`src/rtl/qar_arb_pkg.sv`:
```
// Shared types and constants for the qar_core unified-memory arbiter.
package qar_arb_pkg;

  typedef enum logic [1:0] {
    ARB_IDLE   = 2'd0,
    ARB_LOCK_I = 2'd1,
    ARB_LOCK_D = 2'd2
  } arb_state_t;

  localparam logic REQ_I = 1'b0;
  localparam logic REQ_D = 1'b1;

  localparam int unsigned DEF_STARVE_LIMIT = 4;
  localparam int unsigned DATA_WIDTH       = 32;

endpackage

```
`src/rtl/qar_arb_starve_ctr.sv`:
```
// Saturating count of consecutive cycles a fetch has waited without completing.
module qar_arb_starve_ctr #(
  parameter int unsigned CNT_WIDTH = 8
) (
  input  logic                 clk,
  input  logic                 rst,
  input  logic                 inc,
  input  logic                 clr,
  input  logic [CNT_WIDTH-1:0] limit,
  output logic                 at_limit
);

  logic [CNT_WIDTH-1:0] cnt;

  always_ff @(posedge clk or posedge rst) begin
    if (rst) begin
      cnt <= '0;
    end else if (clr) begin
      cnt <= '0;
    end else if (inc && (cnt != '1)) begin
      cnt <= cnt + CNT_WIDTH'(1);
    end
  end

  assign at_limit = (cnt >= limit);

endmodule

```
`src/rtl/qar_mem_arbiter.sv`:
```
// Shares one valid/ready memory port between qar_core fetch (i_*) and data (d_*).
// Optional macro QAR_ARB_PERF_EN adds grant/conflict performance counters.
module qar_mem_arbiter
  import qar_arb_pkg::*;
#(
  parameter int unsigned ADDR_WIDTH   = 32,
  parameter int unsigned STARVE_LIMIT = DEF_STARVE_LIMIT,
  parameter int unsigned CNT_WIDTH    = 8
) (
  input  logic                  clk,
  input  logic                  rst,
  input  logic                  i_valid,
  input  logic [ADDR_WIDTH-1:0] i_addr,
  output logic                  i_ready,
  output logic [DATA_WIDTH-1:0] i_rdata,
  input  logic                  d_valid,
  input  logic                  d_we,
  input  logic [ADDR_WIDTH-1:0] d_addr,
  input  logic [DATA_WIDTH-1:0] d_wdata,
  output logic                  d_ready,
  output logic [DATA_WIDTH-1:0] d_rdata,
  output logic                  m_valid,
  output logic                  m_we,
  output logic [ADDR_WIDTH-1:0] m_addr,
  output logic [DATA_WIDTH-1:0] m_wdata,
  input  logic                  m_ready,
  input  logic [DATA_WIDTH-1:0] m_rdata
`ifdef QAR_ARB_PERF_EN
  ,
  output logic [31:0]           perf_i_grants,
  output logic [31:0]           perf_d_grants,
  output logic [31:0]           perf_conflicts
`endif
);

  arb_state_t state;
  logic       starve;
  logic       win_d;
  logic       act;
  logic       sel;
  logic       done;

  // Data wins ties unless fetch has waited long enough.
  assign win_d = d_valid && (!i_valid || !starve);

  always_comb begin
    act = 1'b0;
    sel = REQ_D;
    case (state)
      ARB_IDLE: begin
        act = i_valid || d_valid;
        sel = win_d ? REQ_D : REQ_I;
      end
      ARB_LOCK_I: begin
        act = 1'b1;
        sel = REQ_I;
      end
      ARB_LOCK_D: begin
        act = 1'b1;
        sel = REQ_D;
      end
      default: begin
        act = 1'b0;
        sel = REQ_D;
      end
    endcase
  end

  // Reset gating keeps the memory request dead the instant rst rises.
  assign m_valid = act && !rst;
  assign m_we    = m_valid && (sel == REQ_D) && d_we;
  assign m_addr  = rst ? '0 : ((sel == REQ_D) ? d_addr : i_addr);
  assign m_wdata = (m_valid && (sel == REQ_D)) ? d_wdata : '0;

  assign done    = m_valid && m_ready;
  assign i_ready = done && (sel == REQ_I);
  assign d_ready = done && (sel == REQ_D);
  assign i_rdata = rst ? '0 : m_rdata;
  assign d_rdata = rst ? '0 : m_rdata;

  always_ff @(posedge clk or posedge rst) begin
    if (rst) begin
      state <= ARB_IDLE;
    end else begin
      case (state)
        ARB_IDLE: begin
          if (act && !m_ready) begin
            state <= (sel == REQ_D) ? ARB_LOCK_D : ARB_LOCK_I;
          end
        end
        ARB_LOCK_I, ARB_LOCK_D: begin
          if (m_ready) begin
            state <= ARB_IDLE;
          end
        end
        default: state <= ARB_IDLE;
      endcase
    end
  end

  qar_arb_starve_ctr #(
    .CNT_WIDTH (CNT_WIDTH)
  ) u_starve (
    .clk      (clk),
    .rst      (rst),
    .inc      (i_valid && !i_ready),
    .clr      (i_ready),
    .limit    (CNT_WIDTH'(STARVE_LIMIT)),
    .at_limit (starve)
  );

`ifdef QAR_ARB_PERF_EN
  always_ff @(posedge clk or posedge rst) begin
    if (rst) begin
      perf_i_grants  <= '0;
      perf_d_grants  <= '0;
      perf_conflicts <= '0;
    end else begin
      if (i_ready) perf_i_grants <= perf_i_grants + 32'(1);
      if (d_ready) perf_d_grants <= perf_d_grants + 32'(1);
      if ((state == ARB_IDLE) && i_valid && d_valid) begin
        perf_conflicts <= perf_conflicts + 32'(1);
      end
    end
  end
`endif

`ifndef SYNTHESIS
  // A locked requester must hold valid until its ready pulse.
  always @(posedge clk) begin
    if (!rst && (state == ARB_LOCK_I) && !i_valid) $error("qar_mem_arbiter: i_valid dropped while locked");
    if (!rst && (state == ARB_LOCK_D) && !d_valid) $error("qar_mem_arbiter: d_valid dropped while locked");
  end
`endif

endmodule

```
`config.mk`:
```
export PLATFORM = asap7
export DESIGN_NAME = qar_mem_arbiter
export DESIGN_NICKNAME = d
export VERILOG_FILES = /design/src/rtl/qar_arb_pkg.sv /design/src/rtl/qar_arb_starve_ctr.sv /design/src/rtl/qar_mem_arbiter.sv
export SDC_FILE = /design/constraint.sdc
export NUM_CORES = 1
export LEC_CHECK = 0
export BUFFER_PORTS_ARGS = -buffer_cell BUFx2_ASAP7_75t_R
export CAP_MARGIN = 40
export CORE_ASPECT_RATIO = 0.5
export CORE_UTILIZATION = 40
export CORNER = TC
export DETAILED_ROUTE_END_ITERATION = 8
export HOLD_SLACK_MARGIN = 2.0
export PLACE_DENSITY = 0.89
export REMOVE_ABC_BUFFERS = 1
export SYNTH_ARGS = -nofsm -noshare
export SYNTH_HDL_FRONTEND = slang
export SYNTH_SLANG_ARGS = --single-unit
export TNS_END_PERCENT = 30
```
`constraint.sdc`:
```
# times in ps, capacitances in fF
create_clock -name clk -period 760 [get_ports clk]
set_input_delay 114 -clock clk [delete_from_list [all_inputs] [get_ports clk]]
set_output_delay 114 -clock clk [all_outputs]
set_load 5 [all_outputs]
```
==> summary.txt, run 1 <==
DIE WIDTH = 14.2 um
Worst path max stage delay = 105 ps
CTS tree = done
area leader, netlist = AND2x2
peak supply drop = 1.64 mV
routing usage on M2 = 0.211
r2r setup slk = 393 ps
sequential cell area = 3.79 um2
total iterations of the first detailed-routing run = 2
M4 Wirelength = 171 um
RD Place Congestion = 0.583
LEAKAGE = 0.0451 uW
Rows = 22
Reg clk slew, reported paths = 14 ps
Post-Synthesis Cells = 283
type of origin of the critical path = flip-flop
most common cell in the netlist = AND2x2
hold buffer count at CTS = 0
Synth Flop Type = DFFASRHQNx1
die height = 8.10 um
Fin. Hold Viols = 0
Post-Syn Area = 29.8 um2
most used routing layer = M2
final design utilization = 0.648
min Tclk post-route = 558 ps
multi-input logic area = 21.0 um2
RSZ-0062 raised after global routing = false
post-synth top area share = 0.173
CP endpoint = m_addr[0]
maximum clock path buffer count = 2
Bufs and invs on worst path = 2
fmax = 1.79 GHz
global-route wire length before repair = 1.68 mm
worst clock skew = 1.27 ps
wire length on M3 = 434 um
TritonCTS Buffers = 3
endpoints failing setup = 0
Starting Density = 0.413
Routed WL per cell = 2.06 um
Power, Total = 196 uW
min-delay src = u_starve.cnt[2]$_DFFE_PP0P_
worst r2r src = state[1]$_DFFE_PP0P_
io pins = 266
Port Buf Inserts = 265
CP Capture Type = output pin
Top Family by Delay on Critical Path = simple AND/OR/NAND/NOR gates
clock sinks = 10
via/cell ratio = 6.66
largest net degree at the start of global routing = 75
Crit-path slowest cell = NAND2x1
WP data required = 646 ps
Via Count = 3650
sequential share of the synthesized area = 0.127
Critical Path Stages = 6
crit-path most repeated cell = NAND2x1
top post-synthesis cells by area = AND2x2 (17%), OA211x2 (14%), DFFASRHQNx1 (13%)
list of most frequent post-synthesis cells = AND2x2 (59), BUFx2 (48), AND3x1 (37)
status = finished clean
DIE AREA = 115 um2
Power Density = 4200 nW/um2
crit path from = state[0]$_DFFE_PP0P_
GR Layer Usage M3 = 0.183
Slew @ Worst Pin = 236 ps
post-route ant nets = 0
grt total ovfl = 0
fin crit share = 0.735
max-cap violations = 0
hpwl dp = 958 um
reg2reg end = u_starve.cnt[3]$_DFFE_PP0P_
share of cells above drive strength 1 = 0.833
synth warn = 1
ys async rst share = 1.00
CTS Root Cell = BUFx4
Hold/Removal Path Class = flip-flop to flip-flop
Arr. time, crit path = 444 ps
M4 usage = 0.0583
Setup TNS = 0 ps
post-CTS setup buffers = 0
Global Route Usage Sum = 0.113
Core Area = 72.2 um2
Post-route DRC = 0
# diodes = 0
wl on M2 = 300 um
htree depth = 1
initial DRC count = 81
count of cell types in the netlist = 25
Layout area overhead = 56.8%
Reg2Reg Depth = 4
crit-path cells = NAND2x1 -> NAND2x1 -> BUFx3 -> AND3x1 -> OA21x2 -> BUFx2
Final Net Count = 640
post-cts sizing count = 0
filler cell count in the final layout = 432
worst skew pair latency = 46 ps
crit-path max FO = 33
Setup Crit Path Kind = flip-flop to output pin
vias in the first global route = 3501
Slew HR = 0.264
mean area per synthesized cell = 0.105 um2
Pins Over Slew Limit = 0
WL final = 1.13 mm
register bit total from synthesis = 10
==> layout make-up <==
type                            instances  area share
Clock buffer                            3     0.00655
Inverter                                7     0.00780
Multi-Input combinational cell        207       0.449
Sequential cell                        10      0.0811
Tap cell                               44      0.0274
Tie cell                               10     0.00936
Timing Repair Buffer                  267       0.418
==> flip-flops by register name, indices dropped and copies added (netlist names) <==
signal        cells
state             2
u_starve.cnt      8
==> worst min path at each step <==
stage / to / slack [ps] / cells past startpoint
floorplan: u_starve.cnt[2]$_DFFE_PP0P_ / 75 / 2
global placement: u_starve.cnt[2]$_DFFE_PP0P_ / 80 / 2
detailed placement: u_starve.cnt[2]$_DFFE_PP0P_ / 80 / 2
CTS: u_starve.cnt[2]$_DFFE_PP0P_ / 81 / 2
global route: u_starve.cnt[2]$_DFFE_PP0P_ / 85 / 2
finish: u_starve.cnt[2]$_DFFE_PP0P_ / 81 / 2
==> layer usage <==
metal / part of all wire / up-vias
M2: 0.27 / 1637
M5: 0.20 / 0
M4: 0.15 / 236
M3: 0.39 / 395
M1: - / 1382
M7: 0 / -
M6: 0 / 0
==> cells in the final DEF, fill, tap and decap left out, drive strengths merged <==
cell type	netlist	layout
AO211	2	2
OR4	3	3
AO21	1	1
AND4	1	1
NOR2	4	4
OA211	36	36
TIEHI	1	10
AND2	69	69
NAND2	7	7
AOI21	1	1
OA21	33	33
OR2	1	1
OR3	4	4
INV	7	7
OAI21	6	6
DFFASRHQN	10	10
BUF	58	270
XOR2	1	1
AND3	38	38
==> stage by stage <==
step / cells / instance area, um2 / setup slack, ps / hold WS, ps
2_1_floorplan: 234 / 25.6 / 238 / 75.3
3_3_place_gp: 544 / 46.3 / 220 / 79.7
3_5_place_dp: 545 / 46.4 / 217 / 80.5
4_1_cts: 548 / 46.7 / 208 / 80.7
5_1_grt: 548 / 46.7 / 185 / 85.1
6_report: 548 / 46.7 / 202 / 80.8
==> cells by family after synthesis <==
logic type             Yosys count  synth area share
XOR/XNOR                         1           0.00538
other                            1           0.00147
AO/OA/AOI/OAI                   79             0.300
buffers and inverters           65             0.166
AND/OR/NAND/NOR                127             0.399
flip-flops                      10             0.127
==> where the power goes <==
group          internal [uW]  leakage [uW]  switching [uW]
Clock                   7.07      0.000358            4.74
Sequential              17.9       0.00156            7.82
Combinational           73.4        0.0432            85.5
==> worst reg2reg max path, stage by stage (launching register included) <==
cell         delay, ps
DFFASRHQNx1        137
NAND2x1             46
AO21x2              68
AO211x2             66
OA211x2             32
Note: power is estimated with default switching activity, not from simulation.
==> inputs of run 2 (changes only) <==
--- a/config.mk
+++ b/config.mk
@@ -8,11 +8,11 @@
 export BUFFER_PORTS_ARGS = -buffer_cell BUFx2_ASAP7_75t_R
 export CAP_MARGIN = 40
 export CORE_ASPECT_RATIO = 0.5
-export CORE_UTILIZATION = 40
+export CORE_UTILIZATION = 37
 export CORNER = TC
 export DETAILED_ROUTE_END_ITERATION = 8
 export HOLD_SLACK_MARGIN = 2.0
-export PLACE_DENSITY = 0.89
+export PLACE_DENSITY = 0.84
 export REMOVE_ABC_BUFFERS = 1
 export SYNTH_ARGS = -nofsm -noshare
 export SYNTH_HDL_FRONTEND = slang
==> constraint.sdc (replaced) <==
# times in ps, capacitances in fF
create_clock -name clk -period 520 [get_ports clk]
set_input_delay 78 -clock clk [delete_from_list [all_inputs] [get_ports clk]]
set_output_delay 78 -clock clk [all_outputs]
set_load 5 [all_outputs]
==> summary.txt, run 2 (synthesis gave the netlist of run 1 again) <==
max-cap violations = 0 (unchanged)
clock sinks = 10 (unchanged)
Crit-path slowest cell = DFFASRHQNx1 (was NAND2x1)
worst skew pair latency = 48 ps (was 46 ps)
endpoints failing setup = 0 (unchanged)
Setup TNS = 0 ps (unchanged)
post-CTS setup buffers = 0 (unchanged)
via/cell ratio = 6.67 (was 6.66)
LEAKAGE = 0.0460 uW (was 0.0451 uW)
min Tclk post-route = 434 ps
Fin. Hold Viols = 0 (unchanged)
Arr. time, crit path = 356 ps (was 444 ps)
fin crit share = 0.835
# diodes = 0 (unchanged)
sequential cell area = 3.79 um2 (unchanged)
dpl cells = 551 (was 545)
routing usage on M2 = 0.213 (was 0.211)
initial DRC count = 106 (was 81)
hold-critical path depth = 3 (was 2)
total iterations of the first detailed-routing run = 4 (was 2)
Top Family by Delay on Critical Path = flip-flops (was simple AND/OR/NAND/NOR gates)
hold endpoint = state[1]$_DFFE_PP0P_ (was u_starve.cnt[2]$_DFFE_PP0P_)
worst r2r src = state[1]$_DFFE_PP0P_ (unchanged)
fmax = 2.30 GHz
Slew @ Worst Pin = 221 ps (was 236 ps)
min-delay src = m_ready (was u_starve.cnt[2]$_DFFE_PP0P_)
Port Buf Inserts = 265 (unchanged)
Routed WL per cell = 2.12 um (was 2.06 um)
RD Place Congestion = 0.618 (was 0.583)
DIE AREA = 123 um2 (was 115 um2)
WP data required = 442 ps (was 646 ps)
r2r setup slk = 206 ps (was 393 ps)
largest net degree at the start of global routing = 69 (was 75)
Global Route Usage Sum = 0.109 (was 0.113)
Layout area overhead = 59.0% (was 56.8%)
DIE WIDTH = 14.7 um (was 14.2 um)
share of cells above drive strength 1 = 0.835 (was 0.833)
WL final = 1.18 mm (was 1.13 mm)
most frequent cells in the layout = BUFx2 (265), AND2x2 (59), AND3x1 (37) (unchanged)
maximum clock path buffer count = 2 (unchanged)
die height = 8.35 um (was 8.10 um)
worst clock skew = 1.64 ps (was 1.27 ps)
commonest non-fill, non-tap cell in the layout = BUFx2 (unchanged)
multi-input logic area = 21.0 um2 (unchanged)
crit-path cells = NAND2x1 -> BUFx3 -> AO211x2 -> INVx2 -> BUFx2 (was NAND2x1 -> NAND2x1 -> BUFx3 -> AND3x1 -> OA21x2 -> BUFx2)
reg2reg end = u_starve.cnt[1]$_DFFE_PP0P_ (was u_starve.cnt[3]$_DFFE_PP0P_)
io pins = 266 (unchanged)
Rows = 23 (was 22)
Power Density = 6330 nW/um2 (was 4200 nW/um2)
vias in the first global route = 3567 (was 3501)
Power, Total = 300 uW (was 196 uW)
Hold/Removal Path Class = input port to flip-flop (was flip-flop to flip-flop)
most used routing layer = M2 (unchanged)
Pins Over Slew Limit = 0 (unchanged)
post-route ant nets = 0 (unchanged)
Setup Crit Path Kind = flip-flop to output pin (unchanged)
type of origin of the critical path = flip-flop (unchanged)
crit-path max FO = 30 (was 33)
filler cell count in the final layout = 445 (was 432)
RSZ-0062 raised after global routing = false (unchanged)
hpwl dp = 975 um (was 958 um)
Reg clk slew, reported paths = 16 ps (was 14 ps)
Post-route DRC = 0 (unchanged)
wl on M2 = 350 um (was 300 um)
top flop regs = u_starve.cnt (8), state (2) (unchanged)
post-route insts no fill = 555 (was 548)
peak supply drop = 2.79 mV (was 1.64 mV)
post-cts sizing count = 0 (unchanged)
htree depth = 1 (unchanged)
Worst path max stage delay = 99 ps (was 105 ps)
Starting Density = 0.380 (was 0.413)
Bufs and invs on worst path = 3 (was 2)
CP Capture Type = output pin (unchanged)
wire length on M3 = 479 um (was 434 um)
Reg2Reg Depth = 4 (unchanged)
CTS tree = done (unchanged)
CTS Root Cell = BUFx4 (unchanged)
Via Count = 3704 (was 3650)
status = finished clean (unchanged)
hold buffer count at CTS = 0 (unchanged)
GR Layer Usage M3 = 0.192 (was 0.183)
Core Area = 78.5 um2 (was 72.2 um2)
Slew HR = 0.310 (was 0.264)
M4 usage = 0.0440 (was 0.0583)
M4 Wirelength = 140 um (was 171 um)
Final Net Count = 644 (was 640)
max FFs per register = 8 (unchanged)
TritonCTS Buffers = 3 (unchanged)
global-route wire length before repair = 1.74 mm (was 1.68 mm)
grt total ovfl = 0 (unchanged)
Biggest register = u_starve.cnt (unchanged)
run 2: changes by cell type in the layout (fill, tap and decap cells not counted):
| cell | before | now |
|---|---|---|
| BUFx8 | 0 | 1 |
| BUFx6f | 1 | 0 |
| BUFx3 | 1 | 5 |
| BUFx10 | 0 | 1 |
run 2: layout make-up:
type,instances,share of cell area
Clock buffer,4,0.0102
Inverter,7,0.00769
Multi-Input combinational cell,207,0.443
Sequential cell,10,0.0800
Tap cell,46,0.0283
Tie cell,10,0.00923
Timing Repair Buffer,271,0.421
run 2: worst max-delay path by stage:
stage,from,end,slack (ps),depth (start not counted)
final,state[1]$_DFFE_PP0P_,i_ready,86,5
after global routing,state[1]$_DFFE_PP0P_,i_ready,75,5
after CTS,state[1]$_DFFE_PP0P_,i_ready,87,5
after detailed placement,i_valid,m_addr[21],141,7
after floorplan,state[0]$_DFFE_PP0P_,d_ready,57,4
after global placement,i_valid,m_addr[4],110,6
run 2: layer usage:
layer  vias to the layer above  share of wire
M1                        1391              -
M2                        1698           0.30
M3                         379           0.41
M4                         234           0.12
M5                           2           0.17
M6                           0              0
M7                           -              0
run 2: power breakdown:
part           internal (uW)  switching (uW)  total, uW  leakage, uW
sequential              26.0            9.42       35.5      0.00156
clock                   16.7            8.39       25.1     0.000597
combinational            109             130        239       0.0438
run 2: through the flow:
stage	instance area [um2]	utilization	hold slack (ps)	setup WS, ps
5_1_grt	47.4	0.604	62.9	74.9
6_report	47.4	0.604	62.7	85.9
4_1_cts	47.4	0.604	61.7	86.6
3_3_place_gp	46.7	0.595	79.7	110
3_5_place_dp	46.9	0.598	80.1	141
2_1_floorplan	25.6	-	75.3	56.7
run 2: worst reg2reg max path, stage by stage (launching register included):
cell and delay (ps):
DFFASRHQNx1 99, NAND2x1 53, BUFx3 54, AO211x2 59, OA211x2 32
==> inputs of run 3 (changes only) <==
==> constraint.sdc (replaced) <==
# times in ps, capacitances in fF
create_clock -name clk -period 440 [get_ports clk]
set_input_delay 66 -clock clk [delete_from_list [all_inputs] [get_ports clk]]
set_output_delay 66 -clock clk [all_outputs]
set_load 5 [all_outputs]
==> summary.txt, run 3 (synthesis gave the netlist of run 1 again) <==
Arr. time, crit path = 346 ps (was 356 ps)
largest net degree at the start of global routing = 35 (was 69)
reg2reg end = u_starve.cnt[4]$_DFFE_PP0P_ (was u_starve.cnt[1]$_DFFE_PP0P_)
RSZ-0062 raised after global routing = false (unchanged)
wl on M2 = 349 um (was 350 um)
Pins Over Slew Limit = 0 (unchanged)
type of origin of the critical path = flip-flop (unchanged)
crit-path cells = AND2x2 -> AO211x2 -> INVx2 -> AND3x4 -> AND2x2 -> BUFx2 (was NAND2x1 -> BUFx3 -> AO211x2 -> INVx2 -> BUFx2)
Crit-path slowest cell = DFFASRHQNx1 (unchanged)
Port Buf Inserts = 265 (unchanged)
Setup Crit Path Kind = flip-flop to output pin (unchanged)
min Tclk post-route = 412 ps
Final WS setup = 27.7 ps (was 85.9 ps)
CTS Root Cell = BUFx4 (unchanged)
crit path from = state[1]$_DFFE_PP0P_ (unchanged)
Setup TNS = 0 ps (unchanged)
peak supply drop = 2.60 mV (was 2.79 mV)
Critical Path Stages = 6 (was 5)
Via Count = 3721 (was 3704)
most frequent cells in the layout = BUFx2 (265), AND2x2 (59), AND3x1 (37) (unchanged)
clock sinks = 10 (unchanged)
Routed WL per cell = 2.11 um (was 2.12 um)
max FFs per register = 8 (unchanged)
endpoints failing setup = 0 (unchanged)
RD Place Congestion = 0.626 (was 0.618)
hold buffer count at CTS = 0 (unchanged)
post-route ant nets = 0 (unchanged)
Hold/Removal Path Class = input port to asynchronous set/reset pin (was input port to flip-flop)
pre-CTS WS = 83.1 ps (was 141 ps)
die height = 8.35 um (unchanged)
Worst path max stage delay = 96 ps (was 99 ps)
status = finished clean (unchanged)
share of cells above drive strength 1 = 0.836 (was 0.835)
Top Family by Delay on Critical Path = simple AND/OR/NAND/NOR gates (was flip-flops)
worst clock skew = 1.61 ps (was 1.64 ps)
Rows = 23 (unchanged)
final design utilization = 0.605 (was 0.604)
Fin. Hold Viols = 0 (unchanged)
Starting Density = 0.380 (unchanged)
fin crit share = 0.937
via/cell ratio = 6.68 (was 6.67)
total iterations of the first detailed-routing run = 4 (unchanged)
io pins = 266 (unchanged)
Layout area overhead = 59.4% (was 59.0%)
Reg2Reg Depth = 5 (was 4)
vias in the first global route = 3700 (was 3567)
Reg clk slew, reported paths = 16 ps (about the same)
LEAKAGE = 0.0460 uW (about the same)
WP data required = 374 ps (was 442 ps)
Power, Total = 353 uW (was 300 uW)
top flop regs = u_starve.cnt (8), state (2) (unchanged)
worst r2r src = state[1]$_DFFE_PP0P_ (unchanged)
Core Area = 78.5 um2 (unchanged)
# diodes = 0 (unchanged)
CP Capture Type = output pin (unchanged)
Slew @ Worst Pin = 96.5 ps (was 221 ps)
wire length on M3 = 456 um (was 479 um)
WL final = 1.18 mm (about the same)
worst skew pair latency = 48 ps (about the same)
CTS tree = done (unchanged)
Biggest register = u_starve.cnt (unchanged)
htree depth = 1 (unchanged)
Power Density = 7420 nW/um2 (was 6330 nW/um2)
Post-route DRC = 0 (unchanged)
Slew HR = 0.698 (was 0.310)
global-route wire length before repair = 1.72 mm (was 1.74 mm)
max-cap violations = 0 (unchanged)
initial DRC count = 91 (was 106)
r2r setup slk = 137 ps (was 206 ps)
post-route insts no fill = 557 (was 555)
commonest non-fill, non-tap cell in the layout = BUFx2 (unchanged)
post-cts sizing count = 0 (unchanged)
crit-path max FO = 34 (was 30)
dpl cells = 553 (was 551)
crit-path most repeated cell = AND2x2
fmax = 2.43 GHz
TritonCTS Buffers = 3 (unchanged)
Final Net Count = 646 (was 644)
DIE AREA = 123 um2 (unchanged)
post-CTS setup buffers = 0 (unchanged)
filler cell count in the final layout = 441 (was 445)
CP endpoint = m_wdata[20] (was i_ready)
Global Route Usage Sum = 0.109 (about the same)
grt total ovfl = 0 (unchanged)
M4 Wirelength = 155 um (was 140 um)
DIE WIDTH = 14.7 um (unchanged)
hpwl dp = 987 um (was 975 um)
maximum clock path buffer count = 2 (unchanged)
Bufs and invs on worst path = 2 (was 3)
## run 3: changes by cell type in the layout (fill, tap and decap cells not counted)
| cell | before | now |
|---|---|---|
| BUFx6f | 0 | 1 |
| BUFx10 | 1 | 0 |
| BUFx3 | 5 | 7 |
## run 3: per-stage QoR
step	hold WS [ps]	area [um2]
finish	35.3	47.5
global route	36.6	47.5
CTS	35.7	47.5
detailed placement	80.1	47.0
global placement	80.0	47.0
floorplan	75.3	25.6
## run 3: how the worst min path moves through the flow
stage	endpoint	slack, ps	cells after the start
after CTS	u_starve.cnt[6]$_DFFE_PP0P_	36	2
after global routing	u_starve.cnt[6]$_DFFE_PP0P_	37	2
after floorplan	u_starve.cnt[2]$_DFFE_PP0P_	75	2
after global placement	u_starve.cnt[2]$_DFFE_PP0P_	80	2
after detailed placement	u_starve.cnt[2]$_DFFE_PP0P_	80	2
final	u_starve.cnt[6]$_DFFE_PP0P_	35	2
## run 3: layout make-up
cell class	instances	area, um2	area share
sequential	10	3.79	0.0798
multi-input combinational	207	21.0	0.442
tie	10	0.437	0.00921
inverter	7	0.365	0.00767
timing repair buffer	273	20.1	0.423
clock buffer	4	0.481	0.0101
tap	46	1.34	0.0282
## run 3: metal layers
layer	GRT usage	vias up	part of all wire
M6	0	0	0
M3	0.185	411	0.39
M4	0.0375	235	0.13
M1	-	1395	-
M7	0	-	0
M2	0.214	1680	0.30
M5	0.108	0	0.18
## run 3: power breakdown
group | internal [uW] | total [uW] | switching, uW
logic | 128 | 282 | 154
registers | 30.8 | 41.5 | 10.7
clock network | 19.8 | 29.6 | 9.87
total | 179 | 353 | 174
